File: src/rtl/fht_frame_sched.sv
// Frame sequencer around the FHT core: load one frame into RAM set A, start the FHT, then
// unload the result set through a 2-entry skid buffer. Define FHT_SCHED_TIMEOUT_EN for the run watchdog.
module fht_frame_sched #(
  parameter int N_BIT   = 10,
  parameter int A_BIT   = 8,
  parameter int D_BIT   = 16,
  parameter int TMO_BIT = 12
) (
  input  logic             iCLK,
  input  logic             iRESET,
  input  logic [D_BIT-1:0] iDATA,
  input  logic             iVALID,
  output logic             oREADY,
  output logic             oWE,
  output logic [1:0]       oWR_BANK,
  output logic [A_BIT-1:0] oWR_ADDR,
  output logic [D_BIT-1:0] oWR_DATA,
  output logic             oFHT_START,
  input  logic             iFHT_RDY,
  input  logic             iRESULT_SEL,
  output logic             oRD_SET,
  output logic [1:0]       oRD_BANK,
  output logic [A_BIT-1:0] oRD_ADDR,
  input  logic [D_BIT-1:0] iRD_DATA,
  output logic [D_BIT-1:0] oDATA,
  output logic             oVALID,
  output logic             oLAST,
  input  logic             iREADY,
  output logic             oBUSY,
  output logic             oFRAME_DONE,
  output logic             oERR
);
  typedef enum logic [1:0] {LOAD, START, RUN, UNLOAD} state_t;

  localparam logic [N_BIT-1:0] K_MAX = '1;
  localparam logic [N_BIT-1:0] K_ONE = 1;
  localparam logic [N_BIT:0]   R_ONE = 1;

  state_t           state_q;
  logic [N_BIT-1:0] k_q, o_q;
  logic [N_BIT:0]   r_q;
  logic             seen_low_q, inflight_q, rd_set_q;
  logic             we_q, start_q, done_q, err_q;
  logic [1:0]       wr_bank_q, rd_bank_q;
  logic [A_BIT-1:0] wr_addr_q, rd_addr_q;
  logic [D_BIT-1:0] wr_data_q;
  logic [1:0]       cnt_q, cnt_d;
  logic             wp_q, rp_q;
  logic [D_BIT-1:0] buf_q [2];
  logic             push, pop, issue;
  logic [2:0]       occ;

`ifdef FHT_SCHED_TIMEOUT_EN
  localparam logic [TMO_BIT-1:0] TMO_ONE  = 1;
  localparam logic [TMO_BIT-1:0] TMO_LAST = {{(TMO_BIT-1){1'b1}}, 1'b0};
  logic [TMO_BIT-1:0] tmo_q;
`else
  logic [TMO_BIT-1:0] tmo_unused;
  assign tmo_unused = '0;
`endif

  // A word leaving this cycle frees its slot, so the next read can issue now: keeps 1 word/cycle.
  assign push  = inflight_q;
  assign pop   = (cnt_q != 2'd0) && iREADY;
  assign occ   = {1'b0, cnt_q} + {2'b0, inflight_q} - {2'b0, pop};
  assign issue = (state_q == UNLOAD) && !r_q[N_BIT] && (occ < 3'd2);
  assign cnt_d = cnt_q + {1'b0, push} - {1'b0, pop};

  always_ff @(posedge iCLK) begin
    if (!iRESET) begin
      state_q    <= LOAD;
      k_q        <= '0;
      o_q        <= '0;
      r_q        <= '0;
      seen_low_q <= 1'b0;
      inflight_q <= 1'b0;
      rd_set_q   <= 1'b0;
      we_q       <= 1'b0;
      start_q    <= 1'b0;
      done_q     <= 1'b0;
      err_q      <= 1'b0;
      wr_bank_q  <= '0;
      wr_addr_q  <= '0;
      wr_data_q  <= '0;
      rd_bank_q  <= '0;
      rd_addr_q  <= '0;
      cnt_q      <= '0;
      wp_q       <= 1'b0;
      rp_q       <= 1'b0;
`ifdef FHT_SCHED_TIMEOUT_EN
      tmo_q      <= '0;
`endif
    end else begin
      we_q       <= 1'b0;
      start_q    <= 1'b0;
      done_q     <= 1'b0;
      err_q      <= 1'b0;
      inflight_q <= issue;
      cnt_q      <= cnt_d;
      if (push) wp_q <= ~wp_q;
      if (pop) begin
        rp_q <= ~rp_q;
        o_q  <= o_q + K_ONE;
      end
      if (issue) begin
        rd_bank_q <= r_q[1:0];
        rd_addr_q <= r_q[N_BIT-1:2];
        r_q       <= r_q + R_ONE;
      end
      case (state_q)
        LOAD: if (iVALID) begin
          we_q      <= 1'b1;
          wr_data_q <= iDATA;
          wr_bank_q <= k_q[1:0];
          wr_addr_q <= k_q[N_BIT-1:2];
          k_q       <= k_q + K_ONE;
          if (k_q == K_MAX) state_q <= START;
        end
        START: begin
          start_q    <= 1'b1;
          seen_low_q <= 1'b0;
`ifdef FHT_SCHED_TIMEOUT_EN
          tmo_q      <= '0;
`endif
          state_q    <= RUN;
        end
        RUN: begin
          // Ready is only trusted once the controller has dropped it to acknowledge start.
          if (!iFHT_RDY) seen_low_q <= 1'b1;
          if (seen_low_q && iFHT_RDY) begin
            rd_set_q <= iRESULT_SEL;
            r_q      <= '0;
            o_q      <= '0;
            state_q  <= UNLOAD;
          end
`ifdef FHT_SCHED_TIMEOUT_EN
          else if (tmo_q == TMO_LAST) begin
            tmo_q   <= tmo_q + TMO_ONE;
            err_q   <= 1'b1;
            k_q     <= '0;
            state_q <= LOAD;
          end else begin
            tmo_q <= tmo_q + TMO_ONE;
          end
`endif
        end
        UNLOAD: if (pop && (o_q == K_MAX)) begin
          done_q  <= 1'b1;
          state_q <= LOAD;
        end
        default: state_q <= LOAD;
      endcase
    end
  end

  always_ff @(posedge iCLK) begin
    if (push) buf_q[wp_q] <= iRD_DATA;
  end

  assign oREADY      = (state_q == LOAD);
  assign oBUSY       = (state_q != LOAD);
  assign oWE         = we_q;
  assign oWR_BANK    = wr_bank_q;
  assign oWR_ADDR    = wr_addr_q;
  assign oWR_DATA    = wr_data_q;
  assign oFHT_START  = start_q;
  assign oRD_SET     = rd_set_q;
  assign oRD_BANK    = rd_bank_q;
  assign oRD_ADDR    = rd_addr_q;
  assign oVALID      = (cnt_q != 2'd0);
  assign oDATA       = buf_q[rp_q];
  assign oLAST       = oVALID && (o_q == K_MAX);
  assign oFRAME_DONE = done_q;
`ifdef FHT_SCHED_TIMEOUT_EN
  assign oERR        = err_q;
`else
  assign oERR        = 1'b0;
`endif
endmodule
File: config.mk
export PLATFORM = asap7
export DESIGN_NAME = fht_frame_sched
export DESIGN_NICKNAME = d
export VERILOG_FILES = /design/src/rtl/fht_frame_sched.sv
export SDC_FILE = /design/constraint.sdc
export NUM_CORES = 1
export LEC_CHECK = 0
export BUFFER_PORTS_ARGS = -buffer_cell BUFx2_ASAP7_75t_R
export CORE_MARGIN = 1
export CORE_UTILIZATION = 45
export CORNER = BC
export CTS_BUF_LIST = BUFx4_ASAP7_75t_R BUFx8_ASAP7_75t_R BUFx16f_ASAP7_75t_R
export CTS_CLUSTER_DIAMETER = 50
export DETAILED_ROUTE_END_ITERATION = 7
export PLACE_DENSITY = 0.7
export SYNTH_ARGS = -nofsm -noshare
export SYNTH_HDL_FRONTEND = slang
export SYNTH_SLANG_ARGS = --single-unit
export TNS_END_PERCENT = 10
File: constraint.sdc
# times in ps, capacitances in fF
create_clock -name iCLK -period 175 [get_ports iCLK]
set_input_delay 8.75 -clock iCLK [delete_from_list [all_inputs] [get_ports iCLK]]
set_output_delay 8.75 -clock iCLK [all_outputs]
set_load 2 [all_outputs]
Yosys cells after proc, flatten, opt, wreduce, memory -nomap -nowiden
Memories as Yosys holds them, arrays and structs flattened. A register that Yosys moved wholly into a read port is not among the register bits.
Index checks and enable logic that the tools add are counted.
Word-level totals
  bits in registers: 79
  bits in writable memories: 32
  input bits: 38
  output and inout port bits: 61
  word-level logic and storage cells: 76
  memories: 1
Cells by class
  $add $sub $neg: 7
  order comparisons: 1
  eq/ne operators: 10
  multiplexer cells: 20
  bitwise operators: 2
  reduce and logical (&&, ||, !) cells: 17
Memory list
  buf_q: depth 2, bits a word 16, read ports 1, clocked after memory_dff 1, write ports 1, line 49  | logic [D_BIT-1:0] buf_q [2];
Operator list (count)
  2-to-1 mux 11 bit: 3
  2-to-1 mux 10 bit: 3
  adder 10 x 1 -> 10 bit (second input constant): 2
  equality test 10 bit (second input constant): 2
  adder 11 x 1 -> 11 bit (second input constant): 1
  AND reduction 2 bit: 5
  2-to-1 mux 1 bit: 8
  2-to-1 mux 2 bit: 4
  case mux 2 bit (4 select lines): 1
  logical AND 1 bit: 6
  != test 2 bit (second input constant): 3
  nonzero test 2 bit: 3
  equality test 2 bit (second input constant): 2
  != test 2 x 1 -> 1 bit (second input constant): 2
  AND reduction 4 bit: 1
  adder 2 x 1 -> 3 bit: 1
  < comparator 3 x 2 -> 1 bit (second input constant): 1
  subtractor 3 x 1 -> 3 bit: 1
  adder 2 x 1 -> 2 bit: 1
  equality test 2 x 1 -> 1 bit (second input constant): 1
  logical NOT 2 bit: 1
  inverter 1 bit: 2
  case mux 1 bit (2 select lines): 1
  subtractor 2 x 1 -> 2 bit: 1
  logical NOT 1 bit: 1

Depth between registers and ports, before layout
  depth after elaboration: 8
  mapped depth: 7
  gate-level depth less buffers: 5

Worst setup path after synthesis
No wires, ideal clock.
  kind: flip-flop to flip-flop
  from: reg o_q[1]
  to: reg o_q[7]
  library setup time: 15.0 ps
  data arrival time: 167.9 ps
  required time: 160.0 ps
  setup slack: -8.0 ps
  stages on the path, launching flop included: 5
  buffers on the path: 0
  period minus slack after synthesis: 183.0 ps
  path through: DFFHQNx1 OR5x1 OR5x1 XOR2x2 AND2x2
Between the ends
  longest elaborated chain between the ends: 4
RTL lines
  start: declaration: line 40  | logic [N_BIT-1:0] k_q, o_q;
  start signal: assignment: line 103  | o_q <= o_q + K_ONE;
  adder 10 x 1 -> 10 bit (*): line 103
  2-to-1 mux 10 bit (*): line 101  | if (pop) begin
  2-to-1 mux 10 bit: line 130  | if (seen_low_q && iFHT_RDY) begin
  2-to-1 mux 10 bit (*): line 110  | case (state_q)
Every way passes the cells marked *; elsewhere a longest branch is shown, timed or not.
A chain may end at the register's enable or synchronous reset.

Worst setup path after layout
  from: reg o_q[2]
  to: out oLAST
Between the ends
  longest elaborated chain between the ends: 2
RTL lines
  equality test 10 bit: line 172  | assign oLAST = oVALID && (o_q == K_MAX);
  logical AND 1 bit: line 172
  end: declaration: line 27  | output logic oLAST,
Every way passes these cells.

==> qor.txt <==
Mean post-synth cell area -> 0.130 um^2
DRT iter0 DRCs -> 169
Mapped Cells -> 543
IO Port Bufs -> 97
Dpl cells -> 744
Setup violators final -> 10
DRC Markers -> 0
Worst setup EP type -> primary output
Vias post-DR -> 5402
Max clock buf depth -> 2
F_max -> 5070 MHz
Crit path time final -> 197 ps
Synth area leader -> DFFHQNx1
YS warnings -> 1
M2 wire length -> 535 um
M4 WL -> 101 um
Cell Pwr Density -> 17700 nW/um^2
Setup tns final -> -62.0 ps
Nets -> 826
Setup crit start -> o_q[2]
Share of layout cells above drive strength 1 -> 49.4%
Die area -> 211 um^2
Worst Skew -> 4.82 ps
CTS tree -> built
Remaining Overflow, GRT -> 0
Number of max-cap violations -> 0
Hold Path Origin -> iFHT_RDY
Total track usage -> 8.20%
Wire per inst -> 1.56 um
Row count -> 46
Total power -> 1.65 mW
Mapped cell area -> 70.8 um^2
Sink Count -> 112
Die Span Y -> 14.5 um
Non-Filler Instances -> 884
Synth Flop Type -> DFFHQNx1
Unique cell type count in the Yosys netlist -> 32
Largest net degree at the start of global routing -> 43
Max-slew violations -> 0
Kind of critical path -> register to primary output
Routability congestion estimate -> 0.557
M3 routed WL -> 681 um
Reg clk slew, reported paths -> 22 ps
Skew-Pair Late Insertion Delay -> 51 ps
Endpoints failing hold -> 0
Yosys reg bits -> 112
# IOs -> 99
Global-route wire length before repair -> 2.31 mm
Fin worst setup slack -> -22.4 ps
Starting density of the core -> 45.7%
Slew margin rel. -> 77.8%
Top cell type's share of synthesized area -> 46.2%
Pre-antenna DRT Iters -> 4
Final WL -> 1.38 mm
Post-Syn Nets -> 581
Peak VDD IR -> 4960 uV
Hold crit path type -> input port to register
Post-detailed-placement half-perimeter wirelength -> 934 um
Violated checks -> negative setup slack
CTS buffer count -> 9
RR Startpoint -> state_q[0]
RSZ-0062 raised after global routing -> yes
Seq/Total Area, Yosys -> 46.2%
Vias in the first global route -> 5243
Status -> finished with violations
Arr. time, crit path -> 189 ps
Leakage power total -> 64.3 nW
Core Box Area -> 155 um^2
Top layer reached by signal wires -> M5
Die width -> 14.5 um
CP required -> 166 ps
Root Driver -> BUFx4
Largest fanout on the critical path -> 4
Number of diodes -> 0
Synth top area cells -> DFFHQNx1, OA211x2, NAND2x1, AO21x1, INVx1
Synth async-reset ratio -> 0%
CP Launch Type -> register
Via/cell ratio -> 6.11
Worst slew pin tran -> 71.0 ps
Final period util -> 113%
P&R area growth vs syn -> 31.7%
H-tree Lvls -> 3
Post-route ant nets -> 0
layer usage:
layer / GRT usage (%) / vias up
M1: - / 2280
M2: 17.9 / 2820
M3: 16.7 / 234
M4: 2.35 / 68
M5: 2.98 / 0
M6: 0 / 0
M7: 0 / -
registers in the layout, indices dropped and copies added, names as in the netlist, named ones only:
name	flops
o_q	10
seen_low_q	1
rp_q	1
oWR_BANK	2
oWR_DATA	16
oWE	1
oWR_ADDR	8
k_q	10
oFHT_START	1
oRD_SET	1
oFRAME_DONE	1
r_q	11
buf_q	32
state_q	2
oRD_BANK	2
cnt_q	2
wp_q	1
oRD_ADDR	8
inflight_q	1
synthesized netlist by cell type (2+ instances only):
cell / instances
AO31x2: 2
NAND2x1: 53
BUFx6f: 3
AND3x1: 18
BUFx4f: 3
INVx1: 86
BUFx3: 3
OR2x2: 5
NOR2x1: 35
AND4x1: 5
AND2x2: 13
OR5x1: 10
BUFx2: 24
OA21x2: 23
OR4x1: 12
XNOR2x2: 3
XOR2x2: 6
DFFHQNx1: 112
AOI21x1: 2
OAI21x1: 13
AO21x1: 47
OA211x2: 46
OR3x1: 10
layout make-up:
| cell class | count | area, um^2 |
|---|---|---|
| clock inverters | 5 | 0.394 |
| tie cells | 1 | 0.0437 |
| flip-flops and latches | 112 | 32.7 |
| well taps | 92 | 2.68 |
| repair buffers | 267 | 21.0 |
| inverters | 87 | 3.83 |
| fillers | 777 | 61.7 |
| multi-input cells | 310 | 31.5 |
| clock buffers | 10 | 1.09 |
critical path: stages (launching register included):
cell	delay, ps
DFFHQNx1	41
OR5x1	41
OR4x1	33
INVx2	9
BUFx3	14
path summary, 6_finish.rpt:
path                 end  slack (ps)  cells after the start
max reg2reg       o_q[8]           4                      5
max                oLAST         -22                      4
min reg2reg  buf_q[1][7]          50                      2
min           seen_low_q           4                      5
power by group:
group | total (mW) | internal (mW) | switching, mW
Clock | 0.486 | 0.166 | 0.320
Sequential | 0.986 | 0.974 | 0.0115
Combinational | 0.174 | 0.102 | 0.0715
what timing repair did:
action	4_1_cts	5_1_grt
setup buffers	0	2
setup endpoints to repair	18	26
hold buffers	123	0
endpoints found under the hold margin	64	0
resized for setup	13	0
pin swaps	2	3
through the flow:
step                hold slack [ps]  util, %  setup WS [ps]  cell area (um^2)
floorplan                      8.76        -          0.965              70.8
global placement               25.3     53.0           5.60              82.2
detailed placement             25.5     53.0           2.86              82.2
CTS                            1.19     60.0          -24.1              93.0
global route                   1.31     60.2          -29.1              93.2
finish                         4.27     60.2          -22.4              93.2
logic make-up (layout without fill, tap and decap cells):
family                 count (synthesis)  in the layout  share of synthesized area (%)
XOR/XNOR                               9              9                           2.04
flip-flops                           112            112                           46.2
other                                  1              1                         0.0618
AND/OR/NAND/NOR                      166            166                           22.0
buffers and inverters                120            369                           9.36
AO/OA/AOI/OAI                        135            135                           20.3
placed cells by master (no fill, tap or decap), types with 2 or more instances in the layout:
cell,count
AND2x2,13
AND3x1,18
AND4x1,5
AO21x1,47
AO31x2,2
AOI21x1,2
BUFx2,219
BUFx3,40
BUFx4,9
BUFx6f,6
DFFHQNx1,110
DFFHQNx2,2
INVx1,85
INVx2,4
INVx5,2
NAND2x1,52
NAND2x2,2
NOR2x1,35
OA211x2,46
OA21x2,23
OAI21x1,13
OR2x2,5
OR3x1,10
OR4x1,12
OR5x1,10
XNOR2x2,3
XOR2x2,6
Power figures use the tool's default switching activity.
